==> src/rtl/pc_unit.sv <==
// rtl/pc_unit.sv - program counter and branch resolution stage downstream of the ALU
// Tracks IDLE/RUN/HALTED, resolves jump/branch/halt on each retire step, counts retired instructions.
module pc_unit #(
  parameter int          PC_W     = 10,
  parameter logic [PC_W-1:0] RESET_PC = '0
) (
  input  logic            clk_i,
  input  logic            reset_i,
  input  logic            start_i,
  input  logic            step_i,
  input  logic            eq_i,
  input  logic            cmp_en_i,
  input  logic            jump_i,
  input  logic            branch_i,
  input  logic [7:0]      offset_i,
  input  logic            halt_req_i,
  output logic [PC_W-1:0] pc_o,
  output logic            flag_o,
  output logic            running_o,
  output logic            done_o,
  output logic            taken_o,
  output logic [15:0]     instr_count_o
);

  typedef enum logic [1:0] {IDLE, RUN, HALTED} state_t;

  state_t          state_q;
  logic [PC_W-1:0] pc_q, pc_d;
  logic            flag_q;
  logic            running_q, done_q, taken_q;
  logic [15:0]     count_q;
  logic            redirect_d;
  logic [PC_W-1:0] offset_sext;

  assign offset_sext = {{(PC_W-8){offset_i[7]}}, offset_i};

  // Branch resolves against the flag held before this step, never the incoming eq.
  always_comb begin
    redirect_d = jump_i | (branch_i & flag_q);
    pc_d       = redirect_d ? pc_q + offset_sext : pc_q + PC_W'(1);
  end

  always_ff @(posedge clk_i) begin
    if (reset_i) begin
      state_q   <= IDLE;
      pc_q      <= RESET_PC;
      flag_q    <= 1'b0;
      running_q <= 1'b0;
      done_q    <= 1'b0;
      taken_q   <= 1'b0;
      count_q   <= '0;
    end else begin
      taken_q <= 1'b0;
      case (state_q)
        IDLE, HALTED: begin
          if (start_i) begin
            state_q   <= RUN;
            pc_q      <= RESET_PC;
            flag_q    <= 1'b0;
            count_q   <= '0;
            running_q <= 1'b1;
            done_q    <= 1'b0;
          end
        end
        RUN: begin
          if (step_i) begin
            if (cmp_en_i) flag_q <= eq_i;
            if (count_q != 16'hFFFF) count_q <= count_q + 16'd1;
            if (halt_req_i) begin
              state_q   <= HALTED;
              running_q <= 1'b0;
              done_q    <= 1'b1;
            end else begin
              pc_q    <= pc_d;
              taken_q <= redirect_d;
            end
          end
        end
        default: state_q <= IDLE;
      endcase
    end
  end

  assign pc_o          = pc_q;
  assign flag_o        = flag_q;
  assign running_o     = running_q;
  assign done_o        = done_q;
  assign taken_o       = taken_q;
  assign instr_count_o = count_q;

endmodule

==> config.mk <==
export PLATFORM = asap7
export DESIGN_NAME = pc_unit
export DESIGN_NICKNAME = d
export VERILOG_FILES = /design/src/rtl/pc_unit.sv
export SDC_FILE = /design/constraint.sdc
export NUM_CORES = 1
export LEC_CHECK = 0
export ABC_AREA = 0
export BUFFER_PORTS_ARGS = -buffer_cell BUFx3_ASAP7_75t_R
export CAP_MARGIN = 20
export CORE_AREA = 1.2 1.2 9.6 9.8
export CORNER = TC
export DETAILED_ROUTE_END_ITERATION = 6
export DIE_AREA = 0 0 10.8 11
export GPL_ROUTABILITY_DRIVEN = 0
export GPL_TIMING_DRIVEN = 0
export HOLD_SLACK_MARGIN = 12.0
export PLACE_DENSITY_LB_ADDON = 0.08
export RECOVER_POWER = 100
export SKIP_CTS_REPAIR_TIMING = 1
export SYNTH_ARGS = -nofsm -noshare
export SYNTH_HDL_FRONTEND = slang
export SYNTH_SLANG_ARGS = --single-unit
==> constraint.sdc <==
# times in ps, capacitances in fF
create_clock -name clk_i -period 1095 [get_ports clk_i]
set_input_delay 109.5 -clock clk_i [delete_from_list [all_inputs] [get_ports clk_i]]
set_output_delay 109.5 -clock clk_i [all_outputs]
set_load 1 [all_outputs]
==> asap7_excerpts/config.mk <==
# Some lines of asap7/config.mk
# A value set with ?= is a default, which the design's own settings replace.
export DONT_USE_CELLS          = *x1p*_ASAP7* *xp*_ASAP7*
export DONT_USE_CELLS          += SDF* ICG*
export PLACE_DENSITY ?= 0.60
export MIN_ROUTING_LAYER       ?= M2
export MIN_CLK_ROUTING_LAYER   ?= M4
export MAX_ROUTING_LAYER       ?= M7
==> asap7_excerpts/tech.lef <==
# Some lines of asap7/lef/asap7_tech_1x_201209.lef
LAYER M1
  TYPE ROUTING ;
  DIRECTION VERTICAL ;
  PITCH 0.036 ;
  WIDTH 0.018 ;
END M1
LAYER M2
  TYPE ROUTING ;
  DIRECTION HORIZONTAL ;
  WIDTH 0.018 ;
  PITCH 0.045 0.036 ;
END M2
LAYER M3
  TYPE ROUTING ;
  DIRECTION VERTICAL ;
  PITCH 0.036 ;
  WIDTH 0.018 ;
END M3
LAYER M4
  TYPE ROUTING ;
  DIRECTION HORIZONTAL ;
  PITCH 0.048 ;
  WIDTH 0.024 ;
END M4
LAYER M5
  TYPE ROUTING ;
  DIRECTION VERTICAL ;
  PITCH 0.048 ;
  WIDTH 0.024 ;
END M5
LAYER M6
  TYPE ROUTING ;
  DIRECTION HORIZONTAL ;
  PITCH 0.064 ;
  WIDTH 0.032 ;
END M6
LAYER M7
  TYPE ROUTING ;
  DIRECTION VERTICAL ;
  PITCH 0.064 ;
  WIDTH 0.032 ;
  TYPE ROUTING ;
  DIRECTION VERTICAL ;
END M7
# Some lines of asap7/lef/asap7sc7p5t_28_R_1x_220121a.lef
SITE asap7sc7p5t
  CLASS CORE ;
  SIZE 0.054 BY 0.270 ;
END asap7sc7p5t
==> asap7_excerpts/setRC.tcl <==
# Some lines of asap7/setRC.tcl
# Resistance in kohm and capacitance in fF, per um of wire. Final timing uses extracted values instead.
set_layer_rc -layer M2 -resistance 4.62311E-02 -capacitance 1.84542E-01
set_layer_rc -layer M3 -resistance 3.63251E-02 -capacitance 1.53955E-01
set_layer_rc -layer M4 -resistance 2.03083E-02 -capacitance 1.89434E-01
set_layer_rc -layer M5 -resistance 1.93005E-02 -capacitance 1.71593E-01
set_layer_rc -layer M6 -resistance 1.18619E-02 -capacitance 1.76146E-01
set_layer_rc -layer M7 -resistance 1.25311E-02 -capacitance 1.47030E-01
set_wire_rc -signal -resistance 3.23151E-02 -capacitance 1.73323E-01
set_wire_rc -clock -resistance 5.13971E-02 -capacitance 1.44549E-01
==> asap7_excerpts/cells.lib <==
/* Excerpt of the cell library that the flow read, with its values unchanged. It holds, for a
   selection of cell families, the type with the most instances after synthesis of run 1. It also
   covers part of the worst setup path after layout of run 1. Some of that path's arcs have their
   delay table, with only the index points near the path's slews and loads. Of an arc's conditions,
   only those that set its delay on the path are kept. All files have the units and conditions of
   the first. Everything else is left out. */
/* asap7/lib/NLDM/asap7sc7p5t_AO_RVT_TT_nldm_211120.lib.gz */
library (asap7sc7p5t_AO_RVT_TT_nldm_211120) {
  delay_model : table_lookup;
  capacitive_load_unit (1,ff);
  leakage_power_unit : "1pW";
  time_unit : "1ps";
  voltage_unit : "1V";
  input_threshold_pct_fall : 50;
  input_threshold_pct_rise : 50;
  nom_temperature : 25;
  nom_voltage : 0.7;
  output_threshold_pct_fall : 50;
  output_threshold_pct_rise : 50;
  slew_lower_threshold_pct_fall : 10;
  slew_lower_threshold_pct_rise : 10;
  slew_upper_threshold_pct_fall : 90;
  slew_upper_threshold_pct_rise : 90;
  operating_conditions (PVT_0P7V_25C) {
    process : 1;
    temperature : 25;
    voltage : 0.7;
  }
  lu_table_template (delay_template_7x7_x1) {
    variable_1 : input_net_transition;
    variable_2 : total_output_net_capacitance;
  }
  cell (AO21x1_ASAP7_75t_R) {
    area : 0.08748;
    leakage_power () {
      value : 121.333;
    }
    pin (Y) {
      direction : output;
      function : "(A1 * A2) + (B)";
      timing () {
        related_pin : "A1";
        timing_sense : positive_unate;
        timing_type : combinational;
        cell_fall (delay_template_7x7_x1) {
          index_1 ("40, 80");
          index_2 ("0.72, 1.44, 2.88");
          values ( \
            "29.9196, 33.0527, 38.3962", \
            "37.4254, 40.6912, 46.1233" \
          );
        }
      }
    }
    pin (A1) {
      direction : input;
      capacitance : 0.556025;
    }
    pin (A2) {
      direction : input;
      capacitance : 0.57002;
    }
    pin (B) {
      direction : input;
      capacitance : 0.570737;
    }
  }
}
/* asap7/lib/NLDM/asap7sc7p5t_INVBUF_RVT_TT_nldm_220122.lib.gz */
library (asap7sc7p5t_INVBUF_RVT_TT_nldm_211120) {
  lu_table_template (delay_template_7x7_x1) {
    variable_1 : input_net_transition;
    variable_2 : total_output_net_capacitance;
  }
  cell (BUFx2_ASAP7_75t_R) {
    area : 0.0729;
    pin (Y) {
      direction : output;
      function : "A";
      timing () {
        related_pin : "A";
        timing_sense : positive_unate;
        timing_type : combinational;
        cell_fall (delay_template_7x7_x1) {
          index_1 ("10, 20, 40, 80");
          index_2 ("5.76, 11.52, 23.04");
          values ( \
            "28.4881, 38.1668, 57.0363", \
            "32.0155, 41.7962, 60.6564", \
            "38.7057, 48.4234, 67.1997", \
            "48.1008, 57.9234, 76.8625" \
          );
        }
      }
    }
    pin (A) {
      direction : input;
      capacitance : 0.534279;
    }
  }
  cell (INVx1_ASAP7_75t_R) {
    area : 0.04374;
    leakage_power () {
      value : 51.1588;
    }
    pin (Y) {
      direction : output;
      function : "!A";
    }
    pin (A) {
      direction : input;
      capacitance : 0.619928;
    }
  }
}
/* asap7/lib/NLDM/asap7sc7p5t_SEQ_RVT_TT_nldm_220123.lib */
library (asap7sc7p5t_SEQ_RVT_TT_nldm_220123) {
  cell (DFFHQNx1_ASAP7_75t_R) {
    area : 0.2916;
    leakage_power () {
      value : 229.737;
    }
    pin (QN) {
      direction : output;
      function : "IQN";
    }
    pin (CLK) {
      direction : input;
      capacitance : 0.474736;
    }
    pin (D) {
      direction : input;
      capacitance : 0.558822;
    }
    ff (IQN,IQNN) {
      clocked_on : "CLK";
      next_state : "!D";
    }
  }
}
/* asap7/lib/NLDM/asap7sc7p5t_SIMPLE_RVT_TT_nldm_211120.lib.gz */
library (asap7sc7p5t_SIMPLE_RVT_TT_nldm_211120) {
  lu_table_template (delay_template_7x7_x1) {
    variable_1 : input_net_transition;
    variable_2 : total_output_net_capacitance;
  }
  cell (FAx1_ASAP7_75t_R) {
    area : 0.20412;
    pin (CON) {
      direction : output;
      function : "(!A * !B) + (!A * !CI) + (!B * !CI)";
      timing () {
        related_pin : "CI";
        timing_sense : negative_unate;
        timing_type : combinational;
        when : "(!A * B)";
        cell_rise (delay_template_7x7_x1) {
          index_1 ("10, 20, 40");
          index_2 ("1.44, 2.88");
          values ( \
            "25.8776, 37.3081", \
            "28.9828, 40.3977", \
            "35.5839, 47.0042" \
          );
        }
      }
    }
    pin (SN) {
      direction : output;
      function : "(A * B * !CI) + (A * !B * CI) + (!A * B * CI) + (!A * !B * !CI)";
    }
    pin (A) {
      direction : input;
      capacitance : 1.82696;
    }
    pin (B) {
      direction : input;
      capacitance : 1.99671;
    }
    pin (CI) {
      direction : input;
      capacitance : 1.49446;
    }
  }
  cell (NAND2x1_ASAP7_75t_R) {
    area : 0.08748;
    leakage_power () {
      value : 91.2355;
    }
    pin (Y) {
      direction : output;
      function : "(!A) + (!B)";
    }
    pin (A) {
      direction : input;
      capacitance : 0.990183;
    }
    pin (B) {
      direction : input;
      capacitance : 0.990331;
    }
  }
  cell (OR3x1_ASAP7_75t_R) {
    area : 0.08748;
    leakage_power () {
      value : 98.7865;
    }
    pin (Y) {
      direction : output;
      function : "(A) + (B) + (C)";
    }
    pin (A) {
      direction : input;
      capacitance : 0.591509;
    }
    pin (B) {
      direction : input;
      capacitance : 0.553062;
    }
    pin (C) {
      direction : input;
      capacitance : 0.553348;
    }
  }
  cell (OR4x1_ASAP7_75t_R) {
    area : 0.10206;
    pin (Y) {
      direction : output;
      function : "(A) + (B) + (C) + (D)";
      timing () {
        related_pin : "A";
        timing_sense : positive_unate;
        timing_type : combinational;
        cell_rise (delay_template_7x7_x1) {
          index_1 ("10, 20");
          index_2 ("0.72, 1.44, 2.88");
          values ( \
            "15.1914, 18.2426, 24.071", \
            "18.1063, 21.1593, 26.9953" \
          );
        }
      }
    }
    pin (A) {
      direction : input;
      capacitance : 0.596175;
    }
    pin (B) {
      direction : input;
      capacitance : 0.551855;
    }
    pin (C) {
      direction : input;
      capacitance : 0.547777;
    }
    pin (D) {
      direction : input;
      capacitance : 0.567232;
    }
  }
}
### Yosys cells after proc, flatten, opt, wreduce, memory -nomap -nowiden

Index checks and enable logic that the tools add are counted.

* add/sub/neg operators: 3
* eq/ne operators: 9
* muxes and demuxes: 24
* bitwise operators: 4
* reductions and logical operators: 9

Operators by type and width (count)
* 2-to-1 mux 16 bit: 3
* 2-to-1 mux 10 bit: 4
* case mux 16 bit (2 select lines): 1
* case mux 10 bit (2 select lines): 1
* adder 16 x 1 -> 16 bit, second input constant: 1
* inequality test 16 bit, second input constant: 1
* AND reduction 4 bit: 4
* inequality test 2 bit, second input constant: 6
* adder 10 x 1 -> 10 bit, second input constant: 1
* adder 10 bit: 1
* 2-to-1 mux 1 bit: 8
* 2-to-1 mux 2 bit: 3
* case mux 1 bit (2 select lines): 3
* case mux 2 bit (2 select lines): 1
* OR reduction 4 bit: 1
* AND reduction 3 bit: 1
* equality test 2 x 1 -> 1 bit, second input constant: 1
* equality test 2 bit, second input constant: 1
* zero test 2 bit: 1
* inverter 1 bit: 2
* nonzero test 2 bit: 1
* OR reduction 2 bit: 1
* bitwise AND 1 bit: 1
* OR 1 bit: 1

* bits in registers: 32
* output and inout port bits: 30
* logic and storage cells: 56

### Longest topological paths before layout

Gate-level depths: netlist of run 1.

* depth after elaboration: 6
* depth in mapped cells: 11

### Worst setup path before layout of run 1

No wires, ideal clock.

* kind: input to register
* start point: in jump_i
* end point: reg pc_q[8] (netlist: pc_o[8])
* setup time: 17.9 ps
* data arrival time: 429.2 ps
* setup slack: 647.9 ps
* cell stages on the path: 11
* buffers on the path: 3
* path through: BUFx2 AO21x1 BUFx3 BUFx2 AO21x1 FAx1 OA21x2 OA22x2 AO32x1 AND5x1 OR4x1

* cells in the longest elaborated chain, start to end: 5

RTL lines
* from (decl): RTL line 13 `input logic jump_i,`
* OR 1 bit: RTL line 39 `redirect_d = jump_i | (branch_i & flag_q);`
* 2-to-1 mux 10 bit: RTL line 40 `pc_d = redirect_d ? pc_q + offset_sext : pc_q + PC_W'(1);`
* 2-to-1 mux 10 bit: RTL line 69 `if (halt_req_i) begin`
* 2-to-1 mux 10 bit: RTL line 66 `if (step_i) begin`
* case mux 10 bit (2 select lines): RTL line 54 `case (state_q)`
* to (signal assigned): RTL line 74 `pc_q <= pc_d;`
* to (decl): RTL line 28 `logic [PC_W-1:0] pc_q, pc_d;`

Every way passes these cells. The select of a mux whose other input is x is not followed.
A chain may end at the register's enable or synchronous reset.

### Worst setup path in the final report of run 1

* start point: reg flag_q (netlist: flag_o)
* end point: reg pc_q[8] (netlist: pc_o[8])

* cells in the longest elaborated chain, start to end: 6

RTL lines
* from (decl): RTL line 29 `logic flag_q;`
* from (signal assigned): RTL line 67 `if (cmp_en_i) flag_q <= eq_i;`
* bitwise AND 1 bit: RTL line 39
* OR 1 bit: RTL line 39
* 2-to-1 mux 10 bit: RTL line 40
* 2-to-1 mux 10 bit: RTL line 69
* 2-to-1 mux 10 bit: RTL line 66
* case mux 10 bit (2 select lines): RTL line 54

Every way passes these cells. The select of a mux whose other input is x is not followed.

### The excerpt's cells in the synthesized netlist of run 1

Instances and area
* INVx1: count 49, total area 2.143 um^2
* DFFHQNx1: count 32, total area 9.331 um^2
* OR3x1: count 28, total area 2.449 um^2
* AO21x1: count 23, total area 2.012 um^2
* NAND2x1: count 21, total area 1.837 um^2
* OR4x1: count 11, total area 1.123 um^2
* BUFx2: count 11, total area 0.802 um^2
* FAx1: count 1, total area 0.204 um^2
* types not in the excerpt (30): count 136, total area 15.265 um^2
* all cells: count 312, total area 35.167 um^2

### Cell delays on the worst setup path of the routed design of run 1

Extracted parasitics: loads include the wires, and delays are computed at the effective capacitance, not at the whole load.

* kind: register to register
* launch clock arrival: 48.7 ps

Arc by arc
* DFFHQNx1: arc CLK->QN, edge in and out rise->rise, input wire delay 0.0 ps, input slew 26.4 ps, output load 3.23 fF, arc delay 67.9 ps, output arrival 116.6 ps
* INVx1: arc A->Y, edge in and out rise->fall, input wire delay 0.5 ps, input slew 40.8 ps, output load 5.65 fF, arc delay 34.3 ps, output arrival 151.4 ps
* AO21x1: arc A1->Y, edge in and out fall->fall, input wire delay 0.7 ps, input slew 46.6 ps, output load 2.44 fF, arc delay 38.0 ps, output arrival 190.0 ps
* BUFx2: arc A->Y, edge in and out fall->fall, input wire delay 0.1 ps, input slew 22.2 ps, output load 9.38 fF, arc delay 38.5 ps, output arrival 228.6 ps
* BUFx2: arc A->Y, edge in and out fall->fall, input wire delay 0.3 ps, input slew 38.1 ps, output load 8.65 fF, arc delay 42.4 ps, output arrival 271.3 ps
* AO21x1: arc A2->Y, edge in and out fall->fall, input wire delay 0.6 ps, input slew 35.9 ps, output load 1.55 fF, arc delay 30.8 ps, output arrival 302.7 ps
* FAx1: arc CI->CON, edge in and out fall->rise, input wire delay 0.1 ps, input slew 16.0 ps, output load 1.63 fF, arc delay 29.2 ps, output arrival 332.0 ps
* OA21x2: arc B->Y, edge in and out rise->rise, input wire delay 0.1 ps, input slew 49.2 ps, output load 0.60 fF, arc delay 28.5 ps, output arrival 360.6 ps
* OA22x2: arc A1->Y, edge in and out rise->rise, input wire delay 0.0 ps, input slew 9.4 ps, output load 2.23 fF, arc delay 25.3 ps, output arrival 385.9 ps
* AO32x1: arc A2->Y, edge in and out rise->rise, input wire delay 0.3 ps, input slew 16.1 ps, output load 2.91 fF, arc delay 35.4 ps, output arrival 421.6 ps
* AND5x1: arc E->Y, edge in and out rise->rise, input wire delay 0.5 ps, input slew 33.0 ps, output load 0.67 fF, arc delay 44.1 ps, output arrival 466.2 ps
* OR4x1: arc A->Y, edge in and out rise->rise, input wire delay 0.0 ps, input slew 16.8 ps, output load 0.70 fF, arc delay 17.1 ps, output arrival 483.3 ps

* data arrival time: 483.4 ps
* data required time: 1133.1 ps
* setup slack: 649.7 ps

==> summary.txt, run 1 <==
GRT
  – GR Overflow Total: 0
  – Largest net degree at the start of global routing: 11
  – Vias in the first global route: 2760
  – All-Layer GR Usage: a little under 8%
  – First-pass GRT wire length: 1234 um

Yosys
  – Synth async-reset ratio: 0%
  – Post-synth top flop: DFFHQNx1
  – Netlist Area Pre-Place: ~35 um^2
  – Net Count, Synth: 330
  – Synth Instances: roughly 310
  – Seq/Total Area, Yosys: about a quarter
  – Synth Area per Inst: between 0.1 and 0.15 um^2
  – Synth warn: 1
  – Flops & latches, synth: 32
  – Yosys cell types: 38

Final layout
  – Layout cell share with drive strength beyond 1: 32.50%
  – Area growth syn-to-layout: 14.84%
  – # fillers: 462
  – Non-Filler Instances: 422
  – Inserted Diodes: 0
  – Register Area: around 9.3 um^2
  – Area of the multi-input gates: 22.37 um^2
  – Nets: 380

STA
  – Max_slew headroom: 72.53%
  – Max Clock Freq: 2246 MHz
  – Clock period minus worst slack: roughly 450 ps
  – Final Hold Violating Endpoints: 0
  – Slew @ Worst Pin: between 80 and 90 ps
  – Max Clock Skew: roughly 3.3 ps
  – Max-slew violation count: 0
  – RSZ-0062 raised after global routing: false
  – Setup TNS: 0 ps
  – Final setup fails: 0
  – Final period utilization: 40.67%

Route
  – Drc violations: 0
  – DRT antenna net count: 0
  – Average wire per standard cell: 1.784 um
  – Detailed Route Iter0 Violations: 85
  – Detailed-route via count: 2989
  – Drt pass-1 iters: 2
  – Vias per cell: between 7 and 8
  – Final wirelength: about 750 um

Place
  – DPL Wire Length: 595.1 um
  – Port buffer count: 43
  – Placed Cells: between 400 and 500

Power and ir drop
  – Int Pwr: 0.04619 mW
  – Leakage power: 37.24 nW
  – PD cells: between 1500 and 2000 mW/mm^2
  – Comb power frac: 23.2%
  – Clk network pwr share: 22.8%
  – Net Sw Frac: 30.15%
  – P_sw: 0.01996 mW
  – Sequential share of power: approximately 54%
  – VDD IR max: 0.0003923 V

Clock tree
  – CTS Buffer Depth: 2
  – CTS clk-pin slew, worst paths: 26 ps
  – CTS buffer count: 5
  – Clk sinks: 32
  – Clk Latency, worst-skew pair: between 40 and 50 ps
  – H-tree depth: 2
  – CTS tree: built
  – CTS root buf: BUFx2

Worst setup path
  – CP arrival: 483 ps
  – CP Max Fanout: 10
  – Worst flop-to-flop path startpoint: flag_o
  – Setup crit start kind: register
  – Req. time, crit path: 1133 ps
  – CP Class: reg2reg
  – RR Endpoint: pc_o[8]
  – CP Capture Type: register
  – R2R cell count: 11
  – Reg2Reg Setup Slack: 650 ps

Floorplan
  – Initial Util: 50.52%
  – Floorplan row count: 31
  – Ports: 47
  – Chip Width: 10.80 um
  – Die height: around 11 um
  – Die area: around 120 um^2
  – Core area: slightly below 70 um^2

Job
  – Max Cap Violations: 0

Status
  – Status: complete, no violations

Hold path
  – Hold Path Cell Cnt: 1
  – Hold_sp: pc_o[3]
  – WHS Endpoint: pc_o[3]
  – Worst Hold Class: reg2reg
## final cells by class
type | count | area share (%)
Timing Repair Buffer | 43 | 8.231
Buffer | 13 | 2.347
Tap cell | 62 | 4.477
Clock buffer | 5 | 0.9025
Sequential cell | 32 | 23.10
Multi-Input combinational cell | 216 | 55.38
Inverter | 51 | 5.560
## flip-flops by register name (all words and copies together) (netlist names)
signal	flops
done_o	1
flag_o	1
instr_count_o	16
pc_o	10
running_o	1
state_q	2
taken_o	1
## critical path, stage by stage, from the launching register on
cell and delay (ps):
DFFHQNx1 68, INVx1 34, AO21x1 38, BUFx2 38, BUFx2 42, AO21x1 31
FAx1 29, OA21x2 29, OA22x2 25, AO32x1 35, AND5x1 44, OR4x1 17
## power by group through the flow
stage	Clock, mW	Combinational [mW]	Sequential [mW]
floorplan	0	0.0120	0.0372
detailed placement	0	0.0160	0.0373
global placement	0	0.0159	0.0373
CTS	0.0154	0.0160	0.0358
finish	0.0151	0.0153	0.0358
global route	0.0165	0.0161	0.0358
## metrics by stage
stage          cell area, um^2  util, %  hold slack (ps)  power [mW]  worst slack (ps)
4_1_cts                  41.10    59.05            58.68     0.06719             671.6
6_report                 40.39    58.02            58.12     0.06619             649.7
3_3_place_gp             40.74    58.53            58.36     0.05317             617.1
5_1_grt                  40.39    58.02            61.27     0.06847             632.6
2_1_floorplan            35.17        -            56.38     0.04922             647.9
3_5_place_dp             40.74    58.53            58.92     0.05324             620.9
## Yosys cell counts, types with 5 or more instances
cell type,n,area (um^2)
OR3x1,28,2.449
OR4x1,11,1.123
AO32x1,6,0.6998
NAND2x1,21,1.837
AND3x1,15,1.312
AND2x2,15,1.312
OR2x2,6,0.5249
OA211x2,5,0.5832
AO21x1,23,2.012
NOR2x1,9,0.7873
OA21x2,16,1.633
BUFx2,11,0.8019
INVx1,49,2.143
AOI21x1,15,1.750
DFFHQNx1,32,9.331
OAI21x1,8,0.9331
## worst max-delay path by stage
stage	depth (start not counted)	to	from
after floorplan	11	pc_o[8]	jump_i
after CTS	11	pc_o[8]	flag_o
final	11	pc_o[8]	flag_o
after global placement	11	pc_o[8]	jump_i
after global routing	11	pc_o[8]	flag_o
after detailed placement	11	pc_o[8]	jump_i
## per-layer routing
layer,track usage [%],routed length [um]
M3,14.73,349
M6,0,0
M5,2.289,23
M4,2.508,77
M7,0,0
M2,19.13,302
## layout by cell type, fill, tap and decap left out
cell	count
AND2x2	16
AND3x1	15
AND4x1	3
AND5x1	3
AO21x1	23
AO221x1	4
AO22x1	3
AO32x1	6
AO33x2	1
AOI211x1	3
AOI21x1	15
AOI22x1	1
BUFx2	48
BUFx3	13
DFFHQNx1	32
FAx1	1
INVx1	50
INVx2	1
MAJx2	1
NAND2x1	22
NOR2x1	9
NOR3x1	1
OA211x2	5
OA21x2	16
OA22x2	2
OA31x2	2
OAI21x1	8
OAI22x1	2
OR2x2	6
OR2x4	1
OR3x1	28
OR4x1	11
OR5x1	3
XNOR2x2	2
XOR2x2	3
## cells by family after synthesis
logic type | after synthesis | share of synthesized area [%]
and+or+nand+nor | 118 | 31.22
AOI/OAI and AO/OA | 91 | 29.64
buffers and inverters | 64 | 9.370
DFF | 32 | 26.53
xor gates and xnor gates | 5 | 2.280
adders and majority gates | 2 | 0.9536
Note: power is estimated with default switching activity, not from simulation.
==> run 2, diff against run 1 <==
--- a/config.mk
+++ b/config.mk
@@ -5,13 +5,13 @@
 export SDC_FILE = /design/constraint.sdc
 export NUM_CORES = 1
 export LEC_CHECK = 0
-export ABC_AREA = 0
+export ABC_AREA = 1
 export BUFFER_PORTS_ARGS = -buffer_cell BUFx3_ASAP7_75t_R
 export CAP_MARGIN = 20
-export CORE_AREA = 1.2 1.2 9.6 9.8
+export CORE_AREA = 1.2 1.2 9.7 9.9
 export CORNER = TC
 export DETAILED_ROUTE_END_ITERATION = 6
-export DIE_AREA = 0 0 10.8 11
+export DIE_AREA = 0 0 10.9 11.1
 export GPL_ROUTABILITY_DRIVEN = 0
 export GPL_TIMING_DRIVEN = 0
 export HOLD_SLACK_MARGIN = 12.0
==> constraint.sdc (replaced) <==
# times in ps, capacitances in fF
create_clock -name clk_i -period 428 [get_ports clk_i]
set_input_delay 42.8 -clock clk_i [delete_from_list [all_inputs] [get_ports clk_i]]
set_output_delay 42.8 -clock clk_i [all_outputs]
set_load 1 [all_outputs]
==> run 2 against run 1 <==
  * Wire length is 10% lower
  * Worst setup slack lost 570 ps
  * Sequential cell count unchanged
  * Non-clock buffer count decreased by 1
  * Sequential power grew to 2.8 times the previous value
  * Highest routed layer unchanged
==> summary.txt, run 2 <==
Status
  – Status: complete, no violations

Route
  – DRT antenna net count: 0
  – Average wire per standard cell: 1.541 um
  – Detailed Route Iter0 Violations: 79
  – Vias per cell: 6.178
  – Final wirelength: 675 um
  – Detailed-route via count: about 2700
  – Drt pass-1 iters: 3
  – Drc violations: 0

Yosys
  – Top cell type's share of synthesized area: around a quarter
  – Most frequent cell after synthesis: INVx1
  – Netlist Area Pre-Place: 36.33 um^2
  – Seq/Total Area, Yosys: 25.68%
  – Area contributors post-synth: DFFHQNx1 (26%), AOI21x1 (12%), NAND2x1 (8.4%)
  – Post-synth top flop: DFFHQNx1
  – Synth async-reset ratio: 0%
  – Flops & latches, synth: 32
  – Dominant cell type by area after synthesis: DFFHQNx1
  – Most frequent cells after synthesis: INVx1 (62), AOI21x1 (36), NAND2x1 (35)
  – Synth Instances: 320
  – Synth Area per Inst: 0.1135 um^2
  – Synth warn: 1
  – Net Count, Synth: roughly 340
  – Yosys cell types: 31

Worst setup path
  – CP Max Fanout: 10
  – R2R cell count: 10
  – CP delay by family, top: simple AND/OR/NAND/NOR gates
  – RR Endpoint: pc_o[0]
  – Worst path bufs/invs: 4
  – Critical path's slowest cell: DFFHQNx1
  – Most Frequent Cell on Critical Path: INVx1
  – CP arrival: 390 ps
  – Crit-path max cell delay: between 60 and 70 ps
  – CP Capture Type: register
  – Reg2Reg Setup Slack: 79 ps
  – Req. time, crit path: between 400 and 500 ps
  – Critical Path, Cell by Cell: INVx1, NOR2x2, INVx3, NOR2x1, OR3x1, NAND2x1, INVx1, BUFx2, OAI21x1, OA211x2
  – Setup crit start kind: register
  – Worst flop-to-flop path startpoint: state_q[1]
  – CP Class: reg2reg

Final layout
  – Most frequent cells in the layout: INVx1 (67), BUFx2 (39), AOI21x1 (36)
  – Max FFs per register: 16
  – Nets: approximately 390
  – # fillers: 430
  – Commonest non-fill, non-tap cell in the layout: INVx1
  – Area growth syn-to-layout: 16.82%
  – Inserted Diodes: 0
  – Layout cell share with drive strength beyond 1: 30.32%
  – Non-Filler Instances: 438

STA
  – Slew @ Worst Pin: 97.91 ps
  – Max-slew violation count: 0
  – Final setup fails: 0
  – Final period utilization: 81.51%
  – RSZ-0062 raised after global routing: false
  – Max Clock Skew: 5.211 ps
  – Min Hold Slack: 17.06 ps
  – Max Clock Freq: 2866 MHz
  – Setup TNS: 0 ps
  – Max_slew headroom: around 69%
  – Clock period minus worst slack: about 350 ps
  – Final Hold Violating Endpoints: 0

GRT
  – First-pass GRT wire length: approximately 1100 um
  – GR Layer Usage M2: 15.57%
  – Largest net degree at the start of global routing: 11
  – Vias in the first global route: 2581
  – All-Layer GR Usage: 7.045%
  – M3 GRT Util: a little over an eighth
  – Busiest grt layer: M2
  – GR Overflow Total: 0
  – Grt M4 use: 2.484%

Floorplan
  – Ports: 47
  – Die area: 121.0 um^2
  – Core area: 70.51 um^2
  – Initial Util: 51.53%
  – Floorplan row count: 31
  – Chip Width: 10.90 um
  – Die height: 11.10 um

Hold path
  – Hold_sp: halt_req_i
  – WHS Endpoint: taken_o
  – Hold Path Cell Cnt: 3
  – Worst Hold Class: in2reg

Clock tree
  – Clk sinks: 32
  – CTS root buf: BUFx2
  – CTS buffer count: 5
  – CTS clk-pin slew, worst paths: approximately 34 ps
  – Clk Latency, worst-skew pair: between 50 and 60 ps
  – CTS Buffer Depth: 2
  – CTS tree: built
  – H-tree depth: 2

Place
  – DPL Wire Length: 537.2 um
  – Port buffer count: 46
  – Placed Cells: 428

Power and ir drop
  – VDD IR max: 0.001488 V
  – Leakage power: 36.04 nW
  – PD cells: 5150 mW/mm^2
  – Power, Total: 0.2186 mW

Job
  – Max Cap Violations: 0
run 2: cell count changes in the layout (fill, tap and decap cells not counted), sizes merged, moves of 5 or more:
cell   change
INV       +21
OR4       -10
AO32       -6
OR2        -7
AOI21     +21
OR3       -23
AND3       -5
NAND2     +17
NAND3      +6
NOR2      +19
OAI21      +6
AND2      -14
run 2: how the worst max path moves through the flow:
stage                     slack [ps]              from  depth (start not counted)           endpoint
after global routing              64        state_q[1]                         10  instr_count_o[10]
after detailed placement          86  instr_count_o[1]                          9   instr_count_o[0]
after CTS                         88  instr_count_o[1]                          9   instr_count_o[0]
after global placement            86  instr_count_o[0]                          9   instr_count_o[0]
final                             79        state_q[1]                         10            pc_o[0]
after floorplan                  117  instr_count_o[1]                          9   instr_count_o[0]
run 2: worst reg2reg max path: cells and delay by family, from the launching register on:
family | cells | stage delay, ps
compound gates | 2 | 47
simple gates | 4 | 119
flops | 1 | 65
buf+inv | 4 | 107
run 2: power breakdown:
part	total, mW	internal (mW)	switching [mW]	leakage (nW)
clock network	0.0535	0.0213	0.0322	0.691
logic	0.0651	0.0274	0.0377	28.3
registers	0.0999	0.0943	0.00559	7.10
run 2: cells by family after synthesis:
kind of cell | synth area share [%]
simple gates | 28.57
buf+inv | 11.08
compound gates | 31.46
fa+ha+maj | 0.5618
flops | 25.68
xor+xnor | 2.648
run 2: stage by stage:
stage | area, um^2 | utilization, % | setup slack (ps)
final | 42.44 | 60.19 | 79.12
after global routing | 42.44 | 60.19 | 63.92
after CTS | 42.84 | 60.75 | 87.64
after detailed placement | 42.17 | 59.80 | 86.25
after global placement | 42.17 | 59.80 | 86.11
after floorplan | 36.33 | - | 117.2
run 2: area by class of cell:
type / count / area (um^2) / share of cell area, %
inverters: 71 / 3.281 / 7.729
clock buffers: 7 / 0.5978 / 1.408
multi-input cells: 210 / 22.98 / 54.14
well taps: 62 / 1.808 / 4.260
clock inverters: 1 / 0.07290 / 0.1718
repair buffers: 48 / 3.791 / 8.932
flip-flops and latches: 32 / 9.331 / 21.99
plain buffers: 7 / 0.5832 / 1.374
run 2: per-layer routing:
metal / vias up / routed length [um]
M7: - / 0
M6: 0 / 0
M5: 0 / 32
M4: 29 / 47
M3: 105 / 312
M2: 1439 / 283
M1: 1133 / -
==> run 3, diff against run 2 <==
==> constraint.sdc (replaced) <==
# times in ps, capacitances in fF
create_clock -name clk_i -period 320 [get_ports clk_i]
set_input_delay 32 -clock clk_i [delete_from_list [all_inputs] [get_ports clk_i]]
set_output_delay 32 -clock clk_i [all_outputs]
set_load 1 [all_outputs]
==> run 3 against run 2 <==
  * Critical path depth down 1
  * Worst setup slack worse by 70 ps
  * Design area up 4.9%
  * Combinational power up 53%
  * Total power up 39%
  * First-iteration DRC count down 10%
  * Via count up 3.2%
==> summary.txt, run 3 (same netlist as run 2, synthesis figures left out) <==
Status
  – Status: complete, no violations

Worst setup path
  – CP Class: reg2reg
  – Req. time, crit path: 361 ps
  – Setup crit start kind: register
  – CP Max Fanout: 6
  – CP Capture Type: register
  – CP arrival: 352 ps

Place
  – Port buffer count: 46
  – Area after DPL: 42.17 um^2
  – Placed Cells: 428
  – DPL Wire Length: 537.2 um

Floorplan
  – Die area: roughly 120 um^2
  – Die height: 11.10 um
  – Core area: just over 70 um^2
  – Chip Width: 10.90 um
  – Floorplan row count: 31
  – Ports: 47
  – Initial Util: 51.53%

Clock tree
  – CTS clk-pin slew, worst paths: 33 ps
  – Clk Latency, worst-skew pair: 52 ps
  – CTS buffer count: 5
  – H-tree depth: 2
  – CTS root buf: BUFx2
  – CTS tree: built
  – CTS Buffer Depth: 2
  – Clk sinks: 32

GRT
  – GR Overflow Total: 0
  – Largest net degree at the start of global routing: 11
  – First-pass GRT wire length: 1129 um
  – Vias in the first global route: 2581
  – All-Layer GR Usage: 7.045%

Power and ir drop
  – Leakage power: 39.28 nW
  – PD cells: 6823 mW/mm^2
  – Power, Total: 0.3037 mW
  – VDD IR max: 0.002015 V

STA
  – Final setup fails: 0
  – Setup TNS: 0 ps
  – Max_slew headroom: 77.41%
  – Max-slew violation count: 0
  – Max Clock Freq: approximately 3200 MHz
  – Final period utilization: 97.25%
  – Clock period minus worst slack: 311.2 ps
  – Final Hold Violating Endpoints: 0
  – RSZ-0062 raised after global routing: false
  – Slew @ Worst Pin: 72.30 ps
  – Min Hold Slack: 16.41 ps
  – Max Clock Skew: about 4.9 ps

Route
  – Drt pass-1 iters: 2
  – Drc violations: 0
  – Vias per cell: about 6
  – Detailed Route Iter0 Violations: 71
  – Final wirelength: about 700 um
  – DRT antenna net count: 0
  – Detailed-route via count: 2792
  – Average wire per standard cell: 1.527 um

Final layout
  – Max FFs per register: 16
  – Layout cell share with drive strength beyond 1: a little over a third
  – Non-Filler Instances: 459
  – Nets: 414
  – Final Cell Area: approximately 45 um^2
  – Commonest non-fill, non-tap cell in the layout: INVx1
  – Area growth syn-to-layout: 22.51%
  – Inserted Diodes: 0
  – Most frequent cells in the layout: INVx1 (64), BUFx2 (39), BUFx3 (38)

Hold path
  – Worst Hold Class: in2reg

Job
  – Max Cap Violations: 0
[run 3: path summary, 6_finish.rpt]
check,slack [ps],end,startpoint,cells past startpoint
worst min register to register,64,instr_count_o[15],instr_count_o[15],2
worst max-delay path,9,instr_count_o[4],instr_count_o[0],9
worst max register to register,9,instr_count_o[4],instr_count_o[0],9
worst min-delay path,16,state_q[1],start_i,4
[run 3: critical path: stages (launching register included)]
cell      delay, ps
DFFHQNx1         70
NOR2x2           22
NAND2x2          25
NOR3x2           25
NAND3x2          27
NOR3x2           24
AOI21x1          33
BUFx3            29
OA21x2           22
OA21x2           21
[run 3: final cells by class]
class,count,area [um^2]
fill,441,26.00
multi-input combinational,210,22.99
sequential,32,9.346
timing repair buffer,69,5.657
inverter,71,3.339
tap,62,1.808
buffer,7,0.6998
clock buffer,7,0.5978
clock inverter,1,0.07290
[run 3: metrics by stage]
stage | utilization, % | worst slack [ps]
after detailed placement | 59.80 | -21.75
final | 63.13 | 8.803
after global placement | 59.80 | -21.89
after global routing | 63.13 | 0.2722
after floorplan | - | 9.245
after CTS | 60.75 | -20.36
[run 3: routing by layer]
| layer | GRT usage (%) | wire [um] |
|---|---|---|
| M2 | 15.57 | 282 |
| M3 | 13.73 | 332 |
| M4 | 2.484 | 56 |
| M5 | 2.447 | 30 |
| M6 | 0 | 0 |
| M7 | 0 | 0 |
[run 3: report_power, final]
| group | leakage, nW | internal (mW) | switching, mW |
|---|---|---|---|
| logic | 31.4 | 0.0455 | 0.0538 |
| clock network | 0.691 | 0.0285 | 0.0429 |
| registers | 7.15 | 0.126 | 0.00683 |
| total | 39.3 | 0.200 | 0.103 |
